**src/rtl/cw305_crypto_ctrl_pkg.sv**
```systemverilog
`default_nettype none
// ============================================================================
// Module : cw305_crypto_ctrl_pkg
// Shared register map, identification value, status bit positions and FSM type
// Rev    : 1.0
// ============================================================================
package cw305_crypto_ctrl_pkg;

    localparam int c_ADDR_WIDTH    = 21;
    localparam int c_BYTECNT_SIZE  = 7;

    localparam int c_ADDR_IDENT     = 0;
    localparam int c_ADDR_KEY       = 1;
    localparam int c_ADDR_TEXTIN    = 2;
    localparam int c_ADDR_CIPHEROUT = 3;
    localparam int c_ADDR_GO        = 4;
    localparam int c_ADDR_STATUS    = 5;

    localparam logic [7:0] c_IDENT_VALUE = 8'h5C;

    localparam int c_ST_BUSY    = 0;
    localparam int c_ST_DONE    = 1;
    localparam int c_ST_TIMEOUT = 2;
    localparam int c_ST_WRERR   = 3;

    typedef enum logic [1:0] {
        ST_IDLE  = 2'd0,
        ST_START = 2'd1,
        ST_WAIT  = 2'd2
    } state_t;

endpackage
`default_nettype wire

```
**src/rtl/reg_byte_mux.sv**
```systemverilog
`default_nettype none
// ============================================================================
// Module : reg_byte_mux
// Selects byte i_byte of a wide register; out-of-range bytes read as zero
// Rev    : 1.0
// ============================================================================
module reg_byte_mux #(
    parameter int WIDTH    = 128,
    parameter int BC_WIDTH = 7
) (
    input  logic [WIDTH-1:0]    i_data,
    input  logic [BC_WIDTH-1:0] i_byte,
    output logic [7:0]          o_byte
);

    localparam int NBYTES = WIDTH / 8;

    always_comb begin
        o_byte = 8'h00;
        for (int i = 0; i < NBYTES; i++) begin
            if (i_byte == BC_WIDTH'(i)) begin
                o_byte = i_data[8*i +: 8];
            end
        end
    end

endmodule
`default_nettype wire

```
**src/rtl/cw305_crypto_ctrl.sv**
```systemverilog
`default_nettype none
// ============================================================================
// Module : cw305_crypto_ctrl
// USB register-bus controller: key/text load, GO sequencing, ciphertext capture
// Rev    : 1.0
// ============================================================================
module cw305_crypto_ctrl
    import cw305_crypto_ctrl_pkg::*;
#(
    parameter int pADDR_WIDTH   = c_ADDR_WIDTH,
    parameter int pBYTECNT_SIZE = c_BYTECNT_SIZE,
    parameter int pKEY_WIDTH    = 128,
    parameter int pTEXT_WIDTH   = 128,
    parameter int pTIMEOUT      = 65535
) (
    input  logic                               usb_clk,
    input  logic                               reset,
    input  logic [pADDR_WIDTH-pBYTECNT_SIZE-1:0] reg_address,
    input  logic [pBYTECNT_SIZE-1:0]           reg_bytecnt,
    input  logic [7:0]                         reg_datao,
    output logic [7:0]                         reg_datai,
    input  logic                               reg_read,
    input  logic                               reg_write,
    input  logic                               reg_addrvalid,
    output logic [pKEY_WIDTH-1:0]              crypto_key,
    output logic [pTEXT_WIDTH-1:0]             crypto_pt,
    output logic                               crypto_start,
    input  logic                               crypto_ready,
    input  logic                               crypto_done,
    input  logic [pTEXT_WIDTH-1:0]             crypto_ct,
    output logic                               trigger,
    output logic                               busy
);

    localparam int AW         = pADDR_WIDTH - pBYTECNT_SIZE;
    localparam int KEY_BYTES  = pKEY_WIDTH / 8;
    localparam int TEXT_BYTES = pTEXT_WIDTH / 8;
    localparam int CW         = $clog2(pTIMEOUT + 1);

    localparam logic [AW-1:0] c_A_IDENT  = AW'(c_ADDR_IDENT);
    localparam logic [AW-1:0] c_A_KEY    = AW'(c_ADDR_KEY);
    localparam logic [AW-1:0] c_A_TEXT   = AW'(c_ADDR_TEXTIN);
    localparam logic [AW-1:0] c_A_CT     = AW'(c_ADDR_CIPHEROUT);
    localparam logic [AW-1:0] c_A_GO     = AW'(c_ADDR_GO);
    localparam logic [AW-1:0] c_A_STATUS = AW'(c_ADDR_STATUS);
    localparam logic [CW-1:0] c_TO_LAST  = CW'(pTIMEOUT - 1);

    state_t                 r_state;
    logic [pKEY_WIDTH-1:0]  r_key;
    logic [pTEXT_WIDTH-1:0] r_pt;
    logic [pTEXT_WIDTH-1:0] r_ct;
    logic [CW-1:0]          r_cnt;
    logic [7:0]             r_datai;
    logic                   r_start;
    logic                   r_active;
    logic                   r_done;
    logic                   r_timeout;
    logic                   r_wr_err;

    logic       w_wr;
    logic       w_byte0;
    logic       w_go;
    logic       w_key_wr;
    logic       w_pt_wr;
    logic       w_st_wr;
    logic       w_expire;
    logic [7:0] w_status;
    logic [7:0] w_key_byte;
    logic [7:0] w_pt_byte;
    logic [7:0] w_ct_byte;
    logic       w_unused;

    // The adapter's read strobe is not needed: the read mux updates every edge.
    assign w_unused = reg_read;

    assign w_wr     = reg_write & reg_addrvalid;
    assign w_byte0  = (reg_bytecnt == '0);
    assign w_go     = w_wr && (reg_address == c_A_GO) && w_byte0 && reg_datao[0];
    assign w_key_wr = w_wr && (reg_address == c_A_KEY);
    assign w_pt_wr  = w_wr && (reg_address == c_A_TEXT);
    assign w_st_wr  = w_wr && (reg_address == c_A_STATUS) && w_byte0;
    assign w_expire = (r_cnt == c_TO_LAST);

    always_comb begin
        w_status               = 8'h00;
        w_status[c_ST_BUSY]    = r_active;
        w_status[c_ST_DONE]    = r_done;
        w_status[c_ST_TIMEOUT] = r_timeout;
        w_status[c_ST_WRERR]   = r_wr_err;
    end

    // Key/text stay frozen while an operation is in flight so the core sees stable inputs.
    always_ff @(posedge usb_clk) begin
        if (reset) begin
            r_key    <= '0;
            r_pt     <= '0;
            r_wr_err <= 1'b0;
        end else begin
            if (w_key_wr && !r_active) begin
                for (int i = 0; i < KEY_BYTES; i++) begin
                    if (reg_bytecnt == pBYTECNT_SIZE'(i)) begin
                        r_key[8*i +: 8] <= reg_datao;
                    end
                end
            end
            if (w_pt_wr && !r_active) begin
                for (int i = 0; i < TEXT_BYTES; i++) begin
                    if (reg_bytecnt == pBYTECNT_SIZE'(i)) begin
                        r_pt[8*i +: 8] <= reg_datao;
                    end
                end
            end
            if ((w_key_wr || w_pt_wr) && r_active) begin
                r_wr_err <= 1'b1;
            end else if (w_st_wr && reg_datao[c_ST_WRERR]) begin
                r_wr_err <= 1'b0;
            end
        end
    end

    // W1C clears come first so a same-edge set further down takes priority.
    always_ff @(posedge usb_clk) begin
        if (reset) begin
            r_state   <= ST_IDLE;
            r_start   <= 1'b0;
            r_active  <= 1'b0;
            r_cnt     <= '0;
            r_ct      <= '0;
            r_done    <= 1'b0;
            r_timeout <= 1'b0;
        end else begin
            if (w_st_wr && reg_datao[c_ST_DONE]) begin
                r_done <= 1'b0;
            end
            if (w_st_wr && reg_datao[c_ST_TIMEOUT]) begin
                r_timeout <= 1'b0;
            end
            case (r_state)
                ST_IDLE: begin
                    if (w_go) begin
                        r_state  <= ST_START;
                        r_start  <= 1'b1;
                        r_active <= 1'b1;
                        r_cnt    <= '0;
                        r_done   <= 1'b0;
                    end
                end
                ST_START: begin
                    if (w_expire) begin
                        r_state   <= ST_IDLE;
                        r_start   <= 1'b0;
                        r_active  <= 1'b0;
                        r_timeout <= 1'b1;
                    end else begin
                        r_cnt <= r_cnt + 1'b1;
                        if (crypto_ready) begin
                            r_state <= ST_WAIT;
                            r_start <= 1'b0;
                        end
                    end
                end
                ST_WAIT: begin
                    if (crypto_done) begin
                        r_state  <= ST_IDLE;
                        r_active <= 1'b0;
                        r_ct     <= crypto_ct;
                        r_done   <= 1'b1;
                    end else if (w_expire) begin
                        r_state   <= ST_IDLE;
                        r_active  <= 1'b0;
                        r_timeout <= 1'b1;
                    end else begin
                        r_cnt <= r_cnt + 1'b1;
                    end
                end
                default: begin
                    r_state  <= ST_IDLE;
                    r_start  <= 1'b0;
                    r_active <= 1'b0;
                end
            endcase
        end
    end

    reg_byte_mux #(.WIDTH(pKEY_WIDTH), .BC_WIDTH(pBYTECNT_SIZE)) u_key_mux (
        .i_data (r_key),
        .i_byte (reg_bytecnt),
        .o_byte (w_key_byte)
    );

    reg_byte_mux #(.WIDTH(pTEXT_WIDTH), .BC_WIDTH(pBYTECNT_SIZE)) u_pt_mux (
        .i_data (r_pt),
        .i_byte (reg_bytecnt),
        .o_byte (w_pt_byte)
    );

    reg_byte_mux #(.WIDTH(pTEXT_WIDTH), .BC_WIDTH(pBYTECNT_SIZE)) u_ct_mux (
        .i_data (r_ct),
        .i_byte (reg_bytecnt),
        .o_byte (w_ct_byte)
    );

    always_ff @(posedge usb_clk) begin
        if (reset) begin
            r_datai <= 8'h00;
        end else begin
            case (reg_address)
                c_A_IDENT:  r_datai <= w_byte0 ? c_IDENT_VALUE : 8'h00;
                c_A_KEY:    r_datai <= w_key_byte;
                c_A_TEXT:   r_datai <= w_pt_byte;
                c_A_CT:     r_datai <= w_ct_byte;
                c_A_STATUS: r_datai <= w_byte0 ? w_status : 8'h00;
                default:    r_datai <= 8'h00;
            endcase
        end
    end

    assign reg_datai    = r_datai;
    assign crypto_key   = r_key;
    assign crypto_pt    = r_pt;
    assign crypto_start = r_start;
    assign trigger      = r_active;
    assign busy         = r_active;

endmodule
`default_nettype wire
```
**config.mk**
```make
export PLATFORM = asap7
export DESIGN_NAME = cw305_crypto_ctrl
export DESIGN_NICKNAME = d
export VERILOG_FILES = /design/src/rtl/cw305_crypto_ctrl_pkg.sv /design/src/rtl/reg_byte_mux.sv /design/src/rtl/cw305_crypto_ctrl.sv
export SDC_FILE = /design/constraint.sdc
export NUM_CORES = 1
export LEC_CHECK = 0
export BUFFER_PORTS_ARGS = -buffer_cell BUFx4_ASAP7_75t_R
export CAP_MARGIN = 10
export CORE_UTILIZATION = 59
export CORNER = BC
export CTS_BUF_LIST = BUFx8_ASAP7_75t_R
export DETAILED_ROUTE_END_ITERATION = 16
export GPL_ROUTABILITY_DRIVEN = 0
export PLACE_DENSITY_LB_ADDON = 0.2
export SLEW_MARGIN = 30
export SYNTH_ARGS = -nofsm -noshare
export SYNTH_HDL_FRONTEND = slang
export SYNTH_HIERARCHICAL = 1
export SYNTH_MINIMUM_KEEP_SIZE = 0
export SYNTH_SLANG_ARGS = --single-unit
```
**constraint.sdc**
```tcl
# times in ps, capacitances in fF
create_clock -name usb_clk -period 250 [get_ports usb_clk]
set_clock_uncertainty 10 [all_clocks]
set_input_delay 12.5 -clock usb_clk [delete_from_list [all_inputs] [get_ports usb_clk]]
set_output_delay 12.5 -clock usb_clk [all_outputs]
set_load 2 [all_outputs]
```
**asap7_excerpts/config.mk**
```make
# Excerpt of asap7/config.mk
# A value set with ?= is a default, which the design's own settings replace.
export DONT_USE_CELLS          = *x1p*_ASAP7* *xp*_ASAP7*
export DONT_USE_CELLS          += SDF* ICG*
export IO_PLACER_H             ?= M4
export IO_PLACER_V             ?= M5
export PLACE_DENSITY ?= 0.60
export MIN_ROUTING_LAYER       ?= M2
export MIN_CLK_ROUTING_LAYER   ?= M4
export MAX_ROUTING_LAYER       ?= M7
```
**asap7_excerpts/tech.lef**
```lef
# Excerpt of asap7/lef/asap7_tech_1x_201209.lef
LAYER M2
  TYPE ROUTING ;
  DIRECTION HORIZONTAL ;
  WIDTH 0.018 ;
  PITCH 0.045 0.036 ;
END M2
LAYER M3
  TYPE ROUTING ;
  DIRECTION VERTICAL ;
  PITCH 0.036 ;
  WIDTH 0.018 ;
END M3
LAYER M4
  TYPE ROUTING ;
  DIRECTION HORIZONTAL ;
  PITCH 0.048 ;
  WIDTH 0.024 ;
END M4
LAYER M5
  TYPE ROUTING ;
  DIRECTION VERTICAL ;
  PITCH 0.048 ;
  WIDTH 0.024 ;
END M5
LAYER M6
  TYPE ROUTING ;
  DIRECTION HORIZONTAL ;
  PITCH 0.064 ;
  WIDTH 0.032 ;
END M6
LAYER M7
  TYPE ROUTING ;
  DIRECTION VERTICAL ;
  PITCH 0.064 ;
  WIDTH 0.032 ;
  TYPE ROUTING ;
  DIRECTION VERTICAL ;
END M7
# Excerpt of asap7/lef/asap7sc7p5t_28_R_1x_220121a.lef
SITE asap7sc7p5t
  CLASS CORE ;
  SIZE 0.054 BY 0.270 ;
END asap7sc7p5t
```
**asap7_excerpts/setRC.tcl**
```tcl
# Excerpt of asap7/setRC.tcl
# kohm/um and fF/um, for estimates until the routed wires are extracted.
set_layer_rc -layer M2 -resistance 4.62311E-02 -capacitance 1.84542E-01
set_layer_rc -layer M3 -resistance 3.63251E-02 -capacitance 1.53955E-01
set_layer_rc -layer M4 -resistance 2.03083E-02 -capacitance 1.89434E-01
set_layer_rc -layer M5 -resistance 1.93005E-02 -capacitance 1.71593E-01
set_layer_rc -layer M6 -resistance 1.18619E-02 -capacitance 1.76146E-01
set_layer_rc -layer M7 -resistance 1.25311E-02 -capacitance 1.47030E-01
set_wire_rc -signal -resistance 3.23151E-02 -capacitance 1.73323E-01
set_wire_rc -clock -resistance 5.13971E-02 -capacitance 1.44549E-01
```
**asap7_excerpts/cells.lib**
```liberty
/* Parts of the Liberty data used for synthesis and timing (excerpt, values as in the source).
   Cells: for some kinds of gate, the type with the most total area after synthesis of run 1. Some
   cells of the worst setup path after layout of run 1 are included. Some of that path's arcs have
   their delay table, with only the index points near the path's slews and loads. All files have the
   units and conditions of the first. Everything else is left out. */
/* asap7/lib/NLDM/asap7sc7p5t_INVBUF_RVT_FF_nldm_220122.lib.gz */
library (asap7sc7p5t_INVBUF_RVT_FF_nldm_211120) {
  delay_model : table_lookup;
  capacitive_load_unit (1,ff);
  leakage_power_unit : "1pW";
  time_unit : "1ps";
  voltage_unit : "1V";
  input_threshold_pct_fall : 50;
  input_threshold_pct_rise : 50;
  nom_temperature : 0;
  nom_voltage : 0.77;
  output_threshold_pct_fall : 50;
  output_threshold_pct_rise : 50;
  slew_lower_threshold_pct_fall : 10;
  slew_lower_threshold_pct_rise : 10;
  slew_upper_threshold_pct_fall : 90;
  slew_upper_threshold_pct_rise : 90;
  operating_conditions (PVT_0P77V_0C) {
    process : 1;
    temperature : 0;
    voltage : 0.77;
  }
  lu_table_template (delay_template_7x7_x1) {
    variable_1 : input_net_transition;
    variable_2 : total_output_net_capacitance;
  }
  cell (BUFx3_ASAP7_75t_R) {
    area : 0.08748;
    pin (Y) {
      direction : output;
      function : "A";
      timing () {
        related_pin : "A";
        timing_sense : positive_unate;
        timing_type : combinational;
        cell_rise (delay_template_7x7_x1) {
          index_1 ("5, 10, 20");
          index_2 ("11.52, 23.04");
          values ( \
            "21.4832, 31.7658", \
            "22.9715, 33.2555", \
            "25.6585, 35.9459" \
          );
        }
      }
    }
    pin (A) {
      direction : input;
      capacitance : 0.693513;
    }
  }
  cell (INVx1_ASAP7_75t_R) {
    area : 0.04374;
    leakage_power () {
      value : 32.6162;
    }
    pin (Y) {
      direction : output;
      function : "!A";
    }
    pin (A) {
      direction : input;
      capacitance : 0.683716;
    }
  }
}
/* asap7/lib/NLDM/asap7sc7p5t_OA_RVT_FF_nldm_211120.lib.gz */
library (asap7sc7p5t_OA_RVT_FF_nldm_211120) {
  lu_table_template (delay_template_7x7_x1) {
    variable_1 : input_net_transition;
    variable_2 : total_output_net_capacitance;
  }
  cell (OA211x2_ASAP7_75t_R) {
    area : 0.11664;
    leakage_power () {
      value : 109.87;
    }
    pin (Y) {
      direction : output;
      function : "(A1 * B * C) + (A2 * B * C)";
    }
    pin (A1) {
      direction : input;
      capacitance : 0.541166;
    }
    pin (A2) {
      direction : input;
      capacitance : 0.570419;
    }
    pin (B) {
      direction : input;
      capacitance : 0.437017;
    }
    pin (C) {
      direction : input;
      capacitance : 0.447261;
    }
  }
  cell (OAI21x1_ASAP7_75t_R) {
    area : 0.11664;
    pin (Y) {
      direction : output;
      function : "(!A1 * !A2) + (!B)";
      timing () {
        related_pin : "A1";
        timing_sense : negative_unate;
        timing_type : combinational;
        cell_rise (delay_template_7x7_x1) {
          index_1 ("40, 80");
          index_2 ("0.72, 1.44");
          values ( \
            "15.0582, 18.0923", \
            "19.9028, 23.8258" \
          );
        }
      }
    }
    pin (A1) {
      direction : input;
      capacitance : 1.23921;
    }
    pin (A2) {
      direction : input;
      capacitance : 1.07892;
    }
    pin (B) {
      direction : input;
      capacitance : 1.37889;
    }
  }
}
/* asap7/lib/NLDM/asap7sc7p5t_SIMPLE_RVT_FF_nldm_211120.lib.gz */
library (asap7sc7p5t_SIMPLE_RVT_FF_nldm_250407) {
  lu_table_template (delay_template_7x7) {
    variable_1 : input_net_transition;
    variable_2 : total_output_net_capacitance;
  }
  cell (AND3x1_ASAP7_75t_R) {
    area : 0.08748;
    pin (Y) {
      direction : output;
      function : "(A * B * C)";
      timing () {
        related_pin : "A";
        timing_sense : positive_unate;
        timing_type : combinational;
        cell_rise (delay_template_7x7) {
          index_1 ("40, 80, 160");
          index_2 ("1.44, 2.88, 5.76");
          values ( \
            "25.891, 30.4629, 38.6268", \
            "30.7526, 35.2763, 43.4149", \
            "37.6854, 42.2992, 50.426" \
          );
        }
      }
    }
    pin (A) {
      direction : input;
      capacitance : 0.653322;
    }
    pin (B) {
      direction : input;
      capacitance : 0.612447;
    }
    pin (C) {
      direction : input;
      capacitance : 0.645417;
    }
  }
  cell (AND4x1_ASAP7_75t_R) {
    area : 0.10206;
    pin (Y) {
      direction : output;
      function : "(A * B * C * D)";
      timing () {
        related_pin : "A";
        timing_sense : positive_unate;
        timing_type : combinational;
        cell_rise (delay_template_7x7) {
          index_1 ("10, 20, 40");
          index_2 ("5.76, 11.52");
          values ( \
            "36.3079, 51.8426", \
            "38.8797, 54.4157", \
            "42.9974, 58.6001" \
          );
        }
      }
    }
    pin (A) {
      direction : input;
      capacitance : 0.65759;
    }
    pin (B) {
      direction : input;
      capacitance : 0.613859;
    }
    pin (C) {
      direction : input;
      capacitance : 0.612111;
    }
    pin (D) {
      direction : input;
      capacitance : 0.630056;
    }
  }
  cell (NAND2x1_ASAP7_75t_R) {
    area : 0.08748;
    cell_leakage_power : 73.0228;
    leakage_power () {
      value : 73.0228;
    }
    pin (Y) {
      direction : output;
      function : "(!A) + (!B)";
      timing () {
        related_pin : "B";
        timing_sense : negative_unate;
        timing_type : combinational;
        cell_fall (delay_template_7x7) {
          index_1 ("40, 80, 160");
          index_2 ("5.76, 11.52");
          values ( \
            "25.3686, 37.7962", \
            "32.2384, 48.427", \
            "40.2937, 61.8858" \
          );
        }
      }
    }
    pin (A) {
      direction : input;
      capacitance : 1.07898;
    }
    pin (B) {
      direction : input;
      capacitance : 1.08055;
    }
  }
}
/* asap7/lib/NLDM/asap7sc7p5t_SEQ_RVT_FF_nldm_220123.lib */
library (asap7sc7p5t_SEQ_RVT_FF_nldm_220123) {
  lu_table_template (delay_template_7x7) {
    variable_1 : input_net_transition;
    variable_2 : total_output_net_capacitance;
  }
  cell (DFFHQNx1_ASAP7_75t_R) {
    area : 0.2916;
    leakage_power () {
      value : 150.698;
    }
    pin (QN) {
      direction : output;
      function : "IQN";
      timing () {
        related_pin : "CLK";
        timing_sense : non_unate;
        timing_type : rising_edge;
        cell_rise (delay_template_7x7) {
          index_1 ("5, 10, 20");
          index_2 ("5.76, 11.52, 23.04");
          values ( \
            "51.6495, 67.6078, 98.0141", \
            "53.2093, 69.1807, 99.5755", \
            "55.7888, 71.7458, 102.15" \
          );
        }
      }
    }
    pin (CLK) {
      direction : input;
      capacitance : 0.52201;
    }
    pin (D) {
      direction : input;
      capacitance : 0.62135;
    }
    ff (IQN,IQNN) {
      clocked_on : "CLK";
      next_state : "!D";
    }
  }
}
```
; ---- Cells and area after synthesis of run 1, for the excerpt's cell types
[synth_cell_usage]
columns = cell_type, n, area_um2
row1 = DFFHQNx1, 415, 121.014
row2 = OA211x2, 276, 32.193
row3 = INVx1, 455, 19.902
row4 = NAND2x1, 175, 15.309
row5 = OAI21x1, 131, 15.280
row6 = AND3x1, 55, 4.811
row7 = AND4x1, 42, 4.287
row8 = BUFx3, 19, 1.662
row9 = types not in the excerpt (27), 1167, 116.348
row10 = total, 2735, 330.806

; ---- Worst setup path after layout of run 1, arc by arc
; With extracted wires. A load is pins plus wire; the timer also models wire resistance, so a delay can differ from the table's value at that load.
[layout_launch]
kind = register to register
launch_clk_at_ps = 67.7
[layout_path_arcs]
columns = cell_type, arc, edges, wire_delay_in_ps, in_slew_ps, fanout, load_fF, arc_delay_ps
row1 = DFFHQNx1, CLK to QN, rise to rise, 0.0, 12.6, 5, 5.84, 53.9
row2 = AND3x1, A to Y, rise to rise, 0.4, 43.4, 2, 2.35, 29.1
row3 = BUFx3, A to Y, rise to rise, 0.2, 19.5, 19, 15.85, 27.2
row4 = AND4x1, A to Y, rise to rise, 3.2, 38.8, 4, 5.86, 42.5
row5 = NAND2x1, B to Y, rise to fall, 1.4, 42.1, 8, 10.35, 34.7
row6 = OAI21x1, A1 to Y, fall to rise, 2.3, 57.6, 1, 0.69, 17.1
[layout_path_end]
arrival_time_ps = 279.7
required_time_ps = 291.9
slack_ps = 12.2

==> reports/results.ini, run 1 <==
[sta]
period_share_pct = 95.1
period_needed_ps = 238
worstMarginPinSlew_ps = 180
fmax_mhz = 4200
rsz0062_at_grt = false
whs_ps = 2.26
relSlewSlack_pct = 43.7
drv_slew = 0
setup_viol = 0
final-hold-violation-count = 0

[yosys]
synth-simple-area-share_pct = 24.7
synth-main-ff-cell = DFFHQNx1
yosysUniqueCellTypes = 35
syn_avg_cell_area_um2 = 0.121
synth_compound_area_share_pct = 27.0
synth_area_leaders = DFFHQNx1 37%, OA211x2 9.7%, INVx1 6.0%
syn_area_um2 = 331
yosysTopAreaCell = DFFHQNx1
synth_top_area_share_pct = 36.6
synth_comb_area_leader = compound AO/OA/AOI/OAI gates
seq_area_frac_synth_pct = 36.6
syn_inst = 2735
yosys_warnings = 35
ys_async_sr_fraction_pct = 0
synth_xor_area_share_pct = 0.0485
syn_nets = 2899
synthAdderAreaFrac_pct = 0
ys_ff_latch = 415

[critical_path]
endpoint_kind = register
crit_path_max_incr_delay_ps = 54
worstPathCellList = AND3x1 -> BUFx3 -> AND4x1 -> NAND2x1 -> OAI21x1
cp_slowest_cell = DFFHQNx1
start_kind = register
arrival_ps = 280
crit_fanout = 19
crit_required_ps = 292
worstSetupPathType = register to register

[clocking]
clockRootBuffer = BUFx8
clkSlewWorstSetupHoldPaths_ps = 13
clk_latency_ps = 69
cts-buffers-inserted = 47
clockBufferDepth = 3
cts_tree = done
post-cts-setup-buffer-count = 0
clock-sinks = 415
cts.htree.levels = 2

[global_routing]
grt_pass1_vias = 27600
grt_max_degree = 81
grt-ovfl-total = 0
grt_usage_pct = 18.9
grt_pass1_wl_um = 15800

[cells_and_area]
layout-drive-gt1-share_pct = 48.3
final_cell_mix = 473 x INVx1, 429 x BUFx4, 415 x DFFHQNx1
num-fill-cells = 2584
syn_to_final_growth_pct = 26.0
nNetsFinal = 3699
finalNonFillerCells = 3744
final_common_cell = INVx1
antenna_cells = 0
seq_area_um2 = 121
multi_input_area_um2 = 171

[flow_run]
drv_cap = 0

[routing]
firstDrtPassIters = 4
postRouteAntennaNets = 0
drt_iter0_drc = 769
viasPerCell = 8.31
routed-via-count = 31100
wl_per_cell_um = 2.90
drcViolationCount = 0
wl_um = 10900

[place]
io_buffers = 429
dp_cells = 3278
hpwl_um = 7560

[hold_path]
hp-class = primary input to register

[floorplan]
initial_utilization_pct = 59.5
ios = 431
design.die.area_um2 = 659
coreArea_um2 = 556
die_h_um = 25.7
die_w_um = 25.7
std_cell_rows = 87

[outcome]
status = complete, no violations

[power]
peakVddDrop_mv = 4.80
leakage_nw = 306
report.power.total_w = 0.00503
pwr_density_cell_nw_per_um2 = 12100

-- area by class of cell --
class	instances	area share, %
clock buffer	59	2.48
clock inverter	25	0.287
sequential	415	29.0
inverter	455	4.78
multi-input combinational	1651	41.1
tap	174	1.22
timing repair buffer	965	21.1
-- cells by family (layout without fill, tap and decap cells) --
| kind of cell | count (synthesis) | in the layout |
|---|---|---|
| simple gates | 887 | 887 |
| xor+xnor | 1 | 1 |
| buf+inv | 669 | 1504 |
| compound gates | 763 | 763 |
| flops | 415 | 415 |
-- synthesized netlist by cell type (38+ instances only) --
| cell | n |
|---|---|
| OA21x2 | 107 |
| OAI21x1 | 131 |
| BUFx2 | 170 |
| OR3x1 | 172 |
| AO21x1 | 103 |
| OR2x2 | 149 |
| AND2x2 | 111 |
| OA211x2 | 276 |
| INVx1 | 455 |
| OR4x1 | 69 |
| NOR2x1 | 38 |
| DFFHQNx1 | 415 |
| AND3x1 | 55 |
| AND4x1 | 42 |
| NAND2x1 | 175 |
-- power by group --
group / internal (W) / switching (W) / total (W)
logic: 0.000249 / 0.000267 / 0.000516
clock network: 0.00108 / 0.000927 / 0.00201
registers: 0.00251 / 0.000000000268 / 0.00251
-- layer usage --
metal | GRT usage (%) | vias to the layer above | wire length (um)
M6 | 0.00942 | 6 | 6
M2 | 41.4 | 16200 | 3370
M1 | - | 11100 | -
M4 | 7.28 | 525 | 1840
M7 | 0.236 | - | 16
M5 | 5.73 | 18 | 531
M3 | 37.8 | 3296 | 5100
-- repair_timing --
item,CTS,global route
endpoints found under the hold margin,303,4
hold buffers,378,4
gates resized for setup,0,0
-- metrics by stage --
step | util [%] | TNS (ps) | worst slack [ps] | cell area (um2)
3_5_place_dp | 67.9 | -49.1 | -9.60 | 377
6_report | 75.0 | 0 | 12.2 | 417
3_3_place_gp | 67.9 | -43.2 | -9.47 | 377
2_1_floorplan | - | 0 | 15.2 | 331
5_1_grt | 75.0 | 0 | 11.4 | 417
4_1_cts | 75.0 | 0 | 19.9 | 416
-- worst paths after layout --
kind         cells after the start  slack, ps             to     startpoint
min                              5          2       r_ct[76]  crypto_ct[76]
max                              5         12  crypto_pt[71]           busy
min reg2reg                      1         30      r_cnt[11]      r_cnt[11]
max reg2reg                      5         12  crypto_pt[71]           busy
-- flip-flops by register name, indices dropped and copies added, names as in the netlist --
register and flops:
r_ct 128, crypto_key 128, r_timeout 1, busy 1, r_cnt 16, r_state 2
crypto_pt 128, crypto_start 1, r_done 1, r_wr_err 1, reg_datai 8
-- worst max-delay path, delay by kind of cell, from the launching register on --
| kind | cells | cell delay (ps) |
|---|---|---|
| buffers and inverters | 1 | 27 |
| AOI/OAI and AO/OA | 1 | 17 |
| and+or+nand+nor | 3 | 106 |
| DFF | 1 | 54 |
Note: power is estimated with default switching activity, not from simulation.
==> run 2: changes to the inputs <==
- SETUP_SLACK_MARGIN: default -> 50.0
- SLEW_MARGIN: 30 -> default
- clock period: 250 -> 261 ps (I/O delays scaled with it)
==> reports/results.ini, run 2 (same netlist as run 1, synthesis figures left out) <==
[critical_path]
crit_fanout = 2  ; was 19
worstSetupPathType = register to register  ; unchanged
critPathTopFamily = compound AO/OA/AOI/OAI gates  ; was simple AND/OR/NAND/NOR gates
crit_required_ps = 315  ; was 292 ps
cp.buffers_inverters = 1  ; unchanged
startpoint = crypto_key[48]  ; was busy
worstPathCellList = INVx1 -> AND2x2 -> AO21x1 -> AO222x2 -> OA21x2 -> OR4x1 -> AO222x2 -> OA21x2  ; was AND3x1 -> BUFx3 -> AND4x1 -> NAND2x1 -> OAI21x1
cp_slowest_cell = DFFHQNx1  ; unchanged
r2r_slack_ps = 39  ; was 12 ps
reg2regPathDepth = 8  ; was 5
endpoint_kind = register  ; unchanged
start_kind = register  ; unchanged
arrival_ps = 276  ; was 280 ps
crit_path_max_incr_delay_ps = 39  ; was 54 ps
cp.depth = 8  ; was 5
rr_startpoint = crypto_key[48]  ; was busy

[sta]
whs_ps = 3.20  ; was 2.26 ps
setup_tns_ps = 0  ; unchanged
final-hold-violation-count = 0  ; unchanged
period_share_pct = 85.0  ; was 95.1%
setup_viol = 0  ; unchanged
drv_slew = 0  ; unchanged
worstMarginPinSlew_ps = 182  ; was 180 ps
fmax_mhz = 4510  ; was 4200 MHz
setup_slack_ps = 39.2  ; was 12.2 ps
period_needed_ps = 222  ; was 238 ps
rsz0062_at_grt = true  ; was false
relSlewSlack_pct = 43.1  ; was 43.7%

[routing]
m4_length_um = 1720  ; was 1840 um
drt_iter0_drc = 828  ; was 769
top_layer = M7  ; unchanged
m2_length_um = 3260  ; was 3370 um
drcViolationCount = 0  ; unchanged
viasPerCell = 8.35  ; was 8.31
postRouteAntennaNets = 0  ; unchanged
firstDrtPassIters = 5  ; was 4
wl_per_cell_um = 2.93  ; was 2.90 um
routed-via-count = 31100  ; about the same
m3_length_um = 5360  ; was 5100 um
wl_um = 10900  ; about the same

[clocking]
clock-sinks = 415  ; unchanged
clk_latency_ps = 69  ; about the same
cts_tree = done  ; unchanged
clockBufferDepth = 3  ; unchanged
cts.htree.levels = 2  ; unchanged
cts-buffers-inserted = 49  ; was 47
clkSlewWorstSetupHoldPaths_ps = 12  ; was 13 ps
clockRootBuffer = BUFx8  ; unchanged

[floorplan]
ios = 431  ; unchanged
design.die.area_um2 = 659  ; unchanged
die_h_um = 25.7  ; unchanged
std_cell_rows = 87  ; unchanged
initial_utilization_pct = 59.5  ; unchanged
coreArea_um2 = 556  ; unchanged
die_w_um = 25.7  ; unchanged

[cells_and_area]
final_util_pct = 75.3  ; was 75.0%
final_common_cell = INVx1  ; unchanged
syn_to_final_growth_pct = 26.4  ; was 26.0%
nNetsFinal = 3675  ; was 3699
final_cell_mix = 467 x INVx1, 429 x BUFx4, 413 x DFFHQNx1  ; was 473 x INVx1, 429 x BUFx4, 415 x DFFHQNx1
layout-drive-gt1-share_pct = 49.2  ; was 48.3%
antenna_cells = 0  ; unchanged
final_design_area_no_fill_um2 = 418  ; was 417 um2

[hold_path]
hold_path_startpoint = crypto_ct[0]  ; was crypto_ct[76]
hp-class = primary input to register  ; unchanged
hold_depth = 5  ; unchanged

[power]
leakage_nw = 305  ; was 306 nW
pwr_density_cell_nw_per_um2 = 11800  ; was 12100 nW/um2
peakVddDrop_mv = 4.67  ; was 4.80 mV

[global_routing]
grt_max_degree = 136  ; was 81
grt-ovfl-total = 0  ; unchanged
grt_pass1_wl_um = 15700  ; was 15800 um
grt_usage_pct = 18.8  ; was 18.9%
grt_pass1_vias = 27800  ; was 27600

[flow_run]
drv_cap = 0  ; unchanged

[place]
dpl_cell_area_um2 = 374  ; was 377 um2
io_buffers = 429  ; unchanged
hpwl_um = 7430  ; was 7560 um
pre_cts_ws_ps = -1.31  ; was -9.60 ps

[outcome]
status = complete, no violations  ; unchanged

run 2: cell count changes in the layout (fill, tap and decap cells not counted), sizes merged:
cell,before,now
BUF,1024,1001
OR3,172,173
CKINVDC,0,1
OA31,3,4
INV,480,478
run 2: worst register-to-register path, delay by kind of cell, from the launching register on:
| kind | cells | stage delay [ps] |
|---|---|---|
| compound gates | 5 | 116 |
| simple gates | 2 | 44 |
| flops | 1 | 39 |
| buf+inv | 1 | 10 |
run 2: worst paths after layout:
path,to
setup / recovery,reg_datai[0]
hold / removal,r_ct[0]
setup reg to reg,reg_datai[0]
hold reg to reg,r_cnt[11]
run 2: repair_timing:
action                                  4_1_cts  5_1_grt
endpoints found under the setup margin      232      181
gates resized for setup                      14       18
endpoints found under the hold margin       297        0
setup buffers                                17       18
hold buffers                                365        0
gates cloned                                  2        2
pin swaps                                    13       15
run 2: area by class of cell:
cell class / instances / area, um2
clock buffer: 64 / 11.2
clock inverter: 24 / 1.49
fill: 2520 / 137
inverter: 455 / 20.0
multi-input combinational: 1653 / 174
sequential: 415 / 121
tap: 174 / 5.07
timing repair buffer: 937 / 85.7
run 2: layer usage:
| layer | track usage (%) | vias to the layer above |
|---|---|---|
| M7 | 0.227 | - |
| M1 | - | 11000 |
| M6 | 0.179 | 8 |
| M5 | 5.50 | 26 |
| M2 | 40.1 | 16300 |
| M3 | 39.1 | 3200 |
| M4 | 6.76 | 556 |
run 2: report_power, final:
part,internal [W],leakage [nW],switching [W]
Clock,0.00113,10.4,0.000909
Sequential,0.00240,68.6,0.000000000264
Combinational,0.000236,226,0.000261
Total,0.00376,305,0.00117
run 2: per-stage QoR:
| stage | instances | power [W] |
|---|---|---|
| after floorplan | 2735 | 0.00270 |
| after global placement | 3230 | 0.00284 |
| after detailed placement | 3230 | 0.00284 |
| after CTS | 3702 | 0.00490 |
| after global routing | 3722 | 0.00501 |
| final | 3722 | 0.00493 |
